### config.mk
export PLATFORM = ihp-sg13g2
export DESIGN_NAME = caption_renderer
export DESIGN_NICKNAME = d
export VERILOG_FILES = /design/src/rtl/caption_renderer.sv
export SDC_FILE = /design/constraint.sdc
export NUM_CORES = 2
export LEC_CHECK = 0
export ABC_AREA = 1
export BUFFER_PORTS_ARGS = -buffer_cell sg13g2_buf_2
export CELL_PAD_IN_SITES_DETAIL_PLACEMENT = 1
export CELL_PAD_IN_SITES_GLOBAL_PLACEMENT = 1
export CORE_ASPECT_RATIO = 1.75
export CORE_UTILIZATION = 49
export CTS_CLUSTER_SIZE = 6
export DETAILED_ROUTE_END_ITERATION = 6
export HOLD_SLACK_MARGIN = 0.06
export PLACE_DENSITY = 0.82
export SYNTH_ARGS = -nofsm -noshare
export SYNTH_HDL_FRONTEND = slang
export SYNTH_SLANG_ARGS = --single-unit
export TNS_END_PERCENT = 5
### constraint.sdc
create_clock -name clk -period 2.8 [get_ports clk]
set_input_delay 0.14 -clock clk [delete_from_list [all_inputs] [get_ports clk]]
set_output_delay 0.14 -clock clk [all_outputs]
set_load 0.01 [all_outputs]
### src/rtl/caption_renderer.sv
// caption_renderer: caption overlay producer. Tracks the pixel position from
// the video timing, reads characters from a double-buffered text RAM, fetches
// glyph rows from an external 8x8 font ROM and drives overlay_rgb/overlay_alpha.
// The overlay for an input pixel appears two cycles after it.
module caption_renderer #(
    parameter int unsigned H_ACTIVE = 240,
    parameter int unsigned V_ACTIVE = 160,
    parameter int unsigned COLS     = 30,
    parameter int unsigned ROWS     = 2,
    parameter int unsigned BOX_Y    = 136
) (
    input  logic                            clk,
    input  logic                            rst,
    input  logic                            vid_de_in,
    input  logic                            vid_hs_in,
    input  logic                            vid_vs_in,
    input  logic                            txt_we,
    input  logic [$clog2(COLS*ROWS)-1:0]    txt_addr,
    input  logic [7:0]                      txt_data,
    input  logic                            txt_commit,
    output logic                            txt_commit_pending,
    output logic [9:0]                      font_addr,
    input  logic [7:0]                      font_data,
    input  logic                            cfg_enable,
    input  logic                            cfg_bg_enable,
    input  logic [14:0]                     cfg_fg_rgb,
    input  logic [14:0]                     cfg_bg_rgb,
    output logic [14:0]                     overlay_rgb,
    output logic                            overlay_alpha
);

    localparam int unsigned CELLS = COLS * ROWS;
    localparam int unsigned AW    = $clog2(CELLS);
    // Box limits, clamped to the active area
    localparam int unsigned X_LIM = (COLS * 8 < H_ACTIVE) ? COLS * 8 : H_ACTIVE;
    localparam int unsigned Y_END = (BOX_Y + ROWS * 8 < V_ACTIVE) ? BOX_Y + ROWS * 8 : V_ACTIVE;

    // Position tracking and control state
    logic [7:0] x_cnt_q, x_cnt_d;
    logic [7:0] y_cnt_q, y_cnt_d;
    logic       de_prev_q, de_prev_d;
    logic       vs_prev_q, vs_prev_d;
    logic       locked_q, locked_d;
    logic       front_q, front_d;
    logic       pending_q, pending_d;

    // Text banks; bit 7 of a character code is never stored
    logic [6:0] bank0_q [CELLS];
    logic [6:0] bank0_d [CELLS];
    logic [6:0] bank1_q [CELLS];
    logic [6:0] bank1_d [CELLS];

    // Pipeline stages 1 and 2
    logic [9:0] font_addr_q, font_addr_d;
    logic [2:0] s1_bit_sel_q, s1_bit_sel_d;
    logic       s1_in_box_q, s1_in_box_d;
    logic       s1_blank_q, s1_blank_d;
    logic [2:0] s2_bit_sel_q, s2_bit_sel_d;
    logic       s2_in_box_q, s2_in_box_d;
    logic       s2_blank_q, s2_blank_d;

    // Stage-0 intermediates
    logic        vs_rise;
    logic        de_fall;
    logic [7:0]  y_off;
    logic [15:0] cell_idx;
    logic        in_box;
    logic [6:0]  char_code;
    logic        wr_ok;
    logic        glyph;
    logic        unused_c;

    assign unused_c = ^{vid_hs_in, txt_data[7]};

    // Next-state logic: counters, lock, bank control, stage-0 lookup, pipeline
    always_comb begin
        x_cnt_d      = x_cnt_q;
        y_cnt_d      = y_cnt_q;
        de_prev_d    = vid_de_in;
        vs_prev_d    = vid_vs_in;
        locked_d     = locked_q;
        front_d      = front_q;
        pending_d    = pending_q;
        bank0_d      = bank0_q;
        bank1_d      = bank1_q;
        font_addr_d  = font_addr_q;
        char_code    = 7'd0;

        vs_rise  = vid_vs_in & ~vs_prev_q;
        de_fall  = ~vid_de_in & de_prev_q;
        y_off    = y_cnt_q - 8'(BOX_Y);
        cell_idx = 16'(y_off[7:3]) * 16'(COLS) + 16'(x_cnt_q[7:3]);
        in_box   = vid_de_in & locked_q
                 & ({1'b0, x_cnt_q} < 9'(X_LIM))
                 & ({1'b0, y_cnt_q} >= 9'(BOX_Y))
                 & ({1'b0, y_cnt_q} < 9'(Y_END));

        // x restarts on every de=0 cycle, saturating
        if (!vid_de_in) begin
            x_cnt_d = 8'd0;
        end else if (x_cnt_q != 8'hFF) begin
            x_cnt_d = x_cnt_q + 8'd1;
        end

        // y clears on vs rise, counts de falling edges, saturating
        if (vs_rise) begin
            y_cnt_d = 8'd0;
        end else if (de_fall && (y_cnt_q != 8'hFF)) begin
            y_cnt_d = y_cnt_q + 8'd1;
        end

        if (vs_rise) begin
            locked_d = 1'b1;
        end

        // A commit coincident with vs rise swaps immediately
        if (vs_rise && (pending_q || txt_commit)) begin
            front_d   = ~front_q;
            pending_d = 1'b0;
        end else if (txt_commit) begin
            pending_d = 1'b1;
        end

        // Writes land in the back bank as seen after this edge
        wr_ok = txt_we & (16'(txt_addr) < 16'(CELLS));
        if (wr_ok) begin
            if (front_d) begin
                bank0_d[txt_addr] = txt_data[6:0];
            end else begin
                bank1_d[txt_addr] = txt_data[6:0];
            end
        end

        if (cell_idx < 16'(CELLS)) begin
            char_code = front_q ? bank1_q[cell_idx[AW-1:0]] : bank0_q[cell_idx[AW-1:0]];
        end

        if (in_box) begin
            font_addr_d = {char_code, y_off[2:0]};
        end
        s1_bit_sel_d = x_cnt_q[2:0];
        s1_in_box_d  = in_box;
        s1_blank_d   = (char_code == 7'd0);
        s2_bit_sel_d = s1_bit_sel_q;
        s2_in_box_d  = s1_in_box_q;
        s2_blank_d   = s1_blank_q;
    end

    // State registers with synchronous reset
    always_ff @(posedge clk) begin
        if (rst) begin
            x_cnt_q      <= 8'd0;
            y_cnt_q      <= 8'd0;
            de_prev_q    <= 1'b0;
            vs_prev_q    <= 1'b0;
            locked_q     <= 1'b0;
            front_q      <= 1'b0;
            pending_q    <= 1'b0;
            font_addr_q  <= 10'd0;
            s1_bit_sel_q <= 3'd0;
            s1_in_box_q  <= 1'b0;
            s1_blank_q   <= 1'b0;
            s2_bit_sel_q <= 3'd0;
            s2_in_box_q  <= 1'b0;
            s2_blank_q   <= 1'b0;
            for (int i = 0; i < int'(CELLS); i++) begin
                bank0_q[i] <= 7'd0;
                bank1_q[i] <= 7'd0;
            end
        end else begin
            x_cnt_q      <= x_cnt_d;
            y_cnt_q      <= y_cnt_d;
            de_prev_q    <= de_prev_d;
            vs_prev_q    <= vs_prev_d;
            locked_q     <= locked_d;
            front_q      <= front_d;
            pending_q    <= pending_d;
            font_addr_q  <= font_addr_d;
            s1_bit_sel_q <= s1_bit_sel_d;
            s1_in_box_q  <= s1_in_box_d;
            s1_blank_q   <= s1_blank_d;
            s2_bit_sel_q <= s2_bit_sel_d;
            s2_in_box_q  <= s2_in_box_d;
            s2_blank_q   <= s2_blank_d;
            bank0_q      <= bank0_d;
            bank1_q      <= bank1_d;
        end
    end

    // Stage-2 output mux, aligned with the font ROM read data
    always_comb begin
        overlay_alpha = 1'b0;
        overlay_rgb   = 15'd0;
        glyph         = ~s2_blank_q & font_data[3'd7 - s2_bit_sel_q];
        if (cfg_enable && s2_in_box_q) begin
            if (glyph) begin
                overlay_alpha = 1'b1;
                overlay_rgb   = cfg_fg_rgb;
            end else if (cfg_bg_enable) begin
                overlay_alpha = 1'b1;
                overlay_rgb   = cfg_bg_rgb;
            end
        end
    end

    assign font_addr          = font_addr_q;
    assign txt_commit_pending = pending_q;

endmodule

# After elaboration in Yosys (flattened, before gate mapping)
# Cells that the tools add are included.
[word_totals]
register_bits = 881
input_bits = 61
output_inout_bits = 27
wordCells = 198
[classes]
add_sub_neg = 5
n_mul = 1
magnitude_cmp = 9
n_eq_ne = 2
mux = 21
bitwise_logic = 15
n_reduce_logical = 11
[ops]
columns = ["operator", "count"]
rows = [
  ["bitwise mux 420 bit", 2],
  ["binary-select mux 7 bit (select 6 bit)", 2],
  ["2-to-1 mux 7 bit", 7],
  ["2-to-1 mux 15 bit", 3],
  ["demux 7 bit (select 6 bit)", 1],
  ["adder 8 x 1 -> 8 bit, second input constant", 2],
  ["< comparator 8 bit, second input constant", 2],
  ["inequality test 8 bit, second input constant", 2],
  [">= comparator 7 bit, second input constant", 2],
  ["NOT 6 -> 7 bit", 2],
  ["adder 10 x 5 -> 11 bit", 1],
  ["< comparator 11 x 6 -> 1 bit, second input constant", 1],
  ["multiplier 5 x 4 -> 9 bit, second input constant", 1],
  ["AND 1 bit", 8],
  [">= comparator 8 bit, second input constant", 1],
  ["subtractor 8 bit, second input constant", 1],
  ["logical NOT 7 bit", 1],
  ["< comparator 7 x 1 -> 1 bit, second input constant", 1],
  ["< comparator 6 bit, second input constant", 1],
  ["OR reduction 2 bit", 3],
  ["2-to-1 mux 1 bit", 5],
  ["NOT 1 bit", 5],
  ["logical AND 1 bit", 4],
  ["< comparator 3 x 4 -> 1 bit, second input constant", 1],
  ["other kinds (4)", 5],
]

# Depth between registers and ports, before layout
[logic_depth]
ltp_word = 10
ltp_mapped = 26
mapped_depth_nobuf = 23

# Worst setup path after synthesis
# Ideal clock, no wire load.
[synth_path]
kind = "reg2reg"
start = "reg y_cnt_q[3]"
end = "reg s1_blank_q"
setup_ns = 0.116
t_arrival_ns = 1.842
required_time_ns = 2.684
setup_slack_ns = 0.842
stages_incl_launch_ff = 20
path_buffers = 2
synth_period_minus_slack_ns = 1.958
path_cell_list = "dfrbpq_1 buf_16 nor2_2 nand3_1 xnor2_1 inv_4 xnor2_1 xnor2_1 nor2_2 inv_4 nand2_2 nand3_1 nand2_2 xnor2_1 nand3_1 nor2_2 buf_8 o21ai_1 nand2_2 nor2_2"
[synth_via]
elab_chain_len = 10
word_cells_on_any_way = 14
classes_between = "2 x add/sub; 1 x mul; 1 x order compare; 8 x mux; 1 x bitwise; 1 x reduce/logical"
[synth_lines]
columns = ["element", "line_no", "text"]
rows = [
  ["start: declaration", "40", "logic [7:0] y_cnt_q, y_cnt_d;"],
  ["start signal: assignment", "172", "y_cnt_q <= y_cnt_d;"],
  ["subtractor 8 bit (*)", "91", "y_off = y_cnt_q - 8'(BOX_Y);"],
  ["multiplier 5 x 4 -> 9 bit (*)", "92", "cell_idx = 16'(y_off[7:3]) * 16'(COLS) + 16'(x_cnt_q[7:3]);"],
  ["adder 10 x 5 -> 11 bit (*)", "92", ""],
  ["NOT 6 -> 7 bit (implied by the code)", "135", "char_code = front_q ? bank1_q[cell_idx[AW-1:0]] : bank0_q[cell_idx[AW-1:0]];"],
  ["binary-select mux 7 bit (select 6 bit)", "135", ""],
  ["2-to-1 mux 7 bit (implied by the code) (2 in series)", "135", ""],
  ["2-to-1 mux 7 bit", "135", ""],
  ["2-to-1 mux 7 bit (*)", "134", "if (cell_idx < 16'(CELLS)) begin"],
  ["logical NOT 7 bit (*)", "143", "s1_blank_d = (char_code == 7'd0);"],
  ["end signal: assignment", "181", "s1_blank_q <= s1_blank_d;"],
  ["end: declaration", "57", "logic s1_blank_q, s1_blank_d;"],
]
# Every way passes the cells marked *; elsewhere a longest branch is shown, timed or not. The select of a mux whose other input is x is not followed.
# A chain may end at the register's enable or synchronous reset.

# Final worst setup path
[layout_path]
start = "reg y_cnt_q[5]"
end = "reg s1_blank_q"
# Same word-level chain as after synthesis.

==> results_dict.tcl <==
set metrics [dict create \
    status "complete, but fails checks" \
    violations "fanout limit" \
    grt_setup_unrepaired "yes" \
    fin_crit_ns 2.671 \
    grt_pass1_wl_um 337500 \
    row_count 146 \
    wl_per_cell_um 29.37 \
    slowest_delay_ns 0.26 \
    cpMaxStageDelayCell "o21ai_1" \
    die_height_um 591.7 \
    nWellTaps 0 \
    ys_seq_area_share_pct 49.74 \
    io-pin-count 88 \
    whs_endpoint "bank0_q[40]$_SDFFE_PP0P_" \
    setup_violations 0 \
    cts_buffers 196 \
    fin_crit_sh_pct 95.40 \
    reg2reg_depth 18 \
    setup_ws_ns 0.1289 \
    critPathMaxFanout 8 \
    grt_pass1_vias 45080 \
    firstDrtPassIters 5 \
    die_w_um 353.1 \
    final_cell_mix "o21ai_1 (1370), a21oi_1 (1144), inv_1 (902)" \
    worst_slew_pin_slew_ns 0.5892 \
    clk_path_buf_depth 4 \
    setup_tns_ns 0 \
    leakage_uw 4.124 \
    grt_usage_pct 13.76 \
    avgViaCountPerCell 6.075 \
    hold_path_class "input port to flop" \
    postLayoutCoreUtil_pct 59.94 \
    synthDistinctLibCells 35 \
    drive_gt1_share_pct 6.134 \
    vias 46450 \
    stdcell_count 7647 \
    drv_slew 0 \
    crit_top_cell "nand2_1" \
    layout.nets 7695 \
    hpwl_um 171200 \
    drc 0 \
    cts_tree "built" \
    final_common_cell "o21ai_1" \
    coreArea_um2 175400 \
    htree_num_levels 5 \
    end_kind "flop" \
    drtIter0Drc 3090 \
    antenna_found_initial 1 \
    syn-cell-area_um2 86770 \
    max-cap-violations 0 \
    synth-seq-cells 881 \
    hold_viol 0 \
    arrival_ns 2.98 \
    clk_pin_slew_worst_paths_ns 0.02 \
    hold_start "txt_addr[1]" \
    hold_depth 5 \
    clock-sinks 881 \
    ys_warn_count 1 \
    port_buffers 85 \
    syn_to_final_growth_pct 21.15 \
    avgSynthCellArea_um2 13.75 \
    required_ns 3.11 \
    start_kind "flop" \
    r2r_end "s1_blank_q$_SDFF_PP0_" \
    drv_fanout 2 \
    critical_path_class "flop to flop" \
    place_ws_ns -0.006801 \
    fillCellCount 12320 \
    routabilityCongestion 0.5113 \
    synthCells 6310 \
    irDropWorstVdd_uv 12620 \
    die-area_um2 208900 \
    crit_family "simple AND/OR/NAND/NOR gates" \
    reg2reg_slack_ns 0.13 \
    wirelength_um 224600 \
    globalRouteOverflowTotal 0 \
    hold_ws_ns 0.2411 \
    r2r-start "y_cnt_q[5]$_SDFFE_PP0P_" \
    worstPathCellList "inv_4, nand2_1, a22oi_1, xnor2_1, or2_1, nand2_2, xor2_1, buf_8, buf_2, buf_4, nand3_1, a21oi_1, nor2_1, o21ai_1, nor2b_2, nor2b_1, nand2_1, nor2_2" \
    critical_path_buf_inv_count 4 \
    start_util_pct 49.48 \
    ctsRootBufferMaster "buf_16" \
    skew_ns 0.01665 \
    relSlewSlack_pct 76.50 \
    detail-route-antenna-nets 0 \
    grt_max_degree 17 \
    p_per_area_nw_per_um2 320.3 \
    dp.cells 7415 \
    insertion_delay_ns 0.42 \
    fmax_ghz 0.3744 \
]
-- metrics by stage --
step	cell area, um2	total power, uW
after detailed placement	95300	18240
after floorplan	93150	17880
after global placement	95300	18200
final	105100	33670
after CTS	105000	33620
after global routing	105100	34290
-- timing repair --
item | 4_1_cts | 5_1_grt
pin swaps | 4 | 13
setup buffers | 2 | 8
resized for setup | 5 | 17
endpoints found under the hold margin | 36 | 0
hold buffers | 11 | 0
endpoints found under the setup margin | 4 | 15
-- report_power, final --
part           internal, uW  total (uW)  switching [uW]
clock network         10800       15500            4650
logic                   230        1000             775
registers             17100       17200            20.7
-- worst reg2reg max path, stage delays in order (launching register included) --
cell      delay (ns)
dfrbpq_1        0.23
inv_4           0.06
nand2_1         0.11
a22oi_1         0.18
xnor2_1         0.15
or2_1           0.13
nand2_2         0.09
xor2_1          0.24
buf_8           0.17
buf_2           0.14
buf_4           0.14
nand3_1         0.14
a21oi_1         0.13
nor2_1          0.06
o21ai_1         0.26
nor2b_2         0.20
nor2b_1         0.04
nand2_1         0.05
nor2_2          0.03
-- registers in the layout, summed over array words and instances (netlist names), 3 cells and up --
signal and count:
bank0_q 420, s2_bit_sel_q 3, x_cnt_q 8, s1_bit_sel_q 3, font_addr 10, y_cnt_q 8, bank1_q 420
-- cells in the mapped netlist (all sizes together) --
master	n	area share, %
nor2	167	1.4
xor2	3	0.050
o21ai	1370	14
tiehi	1	0.0084
a21oi	1152	12
xnor2	14	0.23
and2	163	1.7
nand2b	15	0.16
mux2	3	0.063
dfrbpq	881	50
nand2	782	6.6
a221oi	1	0.017
or2	1	0.010
nor3	12	0.13
a22oi	2	0.025
inv	911	5.8
nand3b	2	0.029
buf	685	6.1
nand4	2	0.025
nor2b	38	0.40
and3	1	0.015
nand3	101	1.1
a21o	3	0.044
-- how the worst max path moves through the flow --
stage,startpoint,end,slack [ns],cells past startpoint
after floorplan,y_cnt_q[3]$_SDFFE_PP0P_,s1_blank_q$_SDFF_PP0_,0.84,19
after global placement,y_cnt_q[3]$_SDFFE_PP0P_,s1_blank_q$_SDFF_PP0_,0.06,17
after detailed placement,y_cnt_q[3]$_SDFFE_PP0P_,font_addr[4]$_SDFFE_PP0P_,-0.007,16
after CTS,x_cnt_q[3]$_SDFFE_PP0P_,font_addr[7]$_SDFFE_PP0P_,0.03,19
after global routing,y_cnt_q[5]$_SDFFE_PP0P_,s1_blank_q$_SDFF_PP0_,-0.05,18
final,y_cnt_q[5]$_SDFFE_PP0P_,s1_blank_q$_SDFF_PP0_,0.13,18
-- routing by layer --
layer	up-vias	track usage, %	wire length, um
Metal2	21940	39.02	130000
Metal4	12	1.411	15790
Metal1	22900	-	-
Metal3	1598	17.03	78740
Metal5	-	0	107
-- final cells by class --
class	instances	area [um2]	share of cell area, %
clock inverters	1	5.443	0.005178
tie cells	881	6394	6.082
inverters	911	5002	4.759
diodes	1	5.443	0.005178
multi-input cells	3832	33350	31.72
flip-flops and latches	881	43160	41.06
repair buffers	931	7722	7.346
clock buffers	209	9480	9.018
-- cell families (layout without fill, tap and decap cells) --
family	after synthesis	after routing	synth area share [%]
compound gates	2528	2528	26.50
buf+inv	1596	2052	11.84
simple gates	1284	1284	11.57
flops	881	881	49.74
xor+xnor	17	17	0.2844
mux	3	3	0.06273
other cells	1	882	0.008364
No activity file was read; power rests on OpenSTA's default activity.
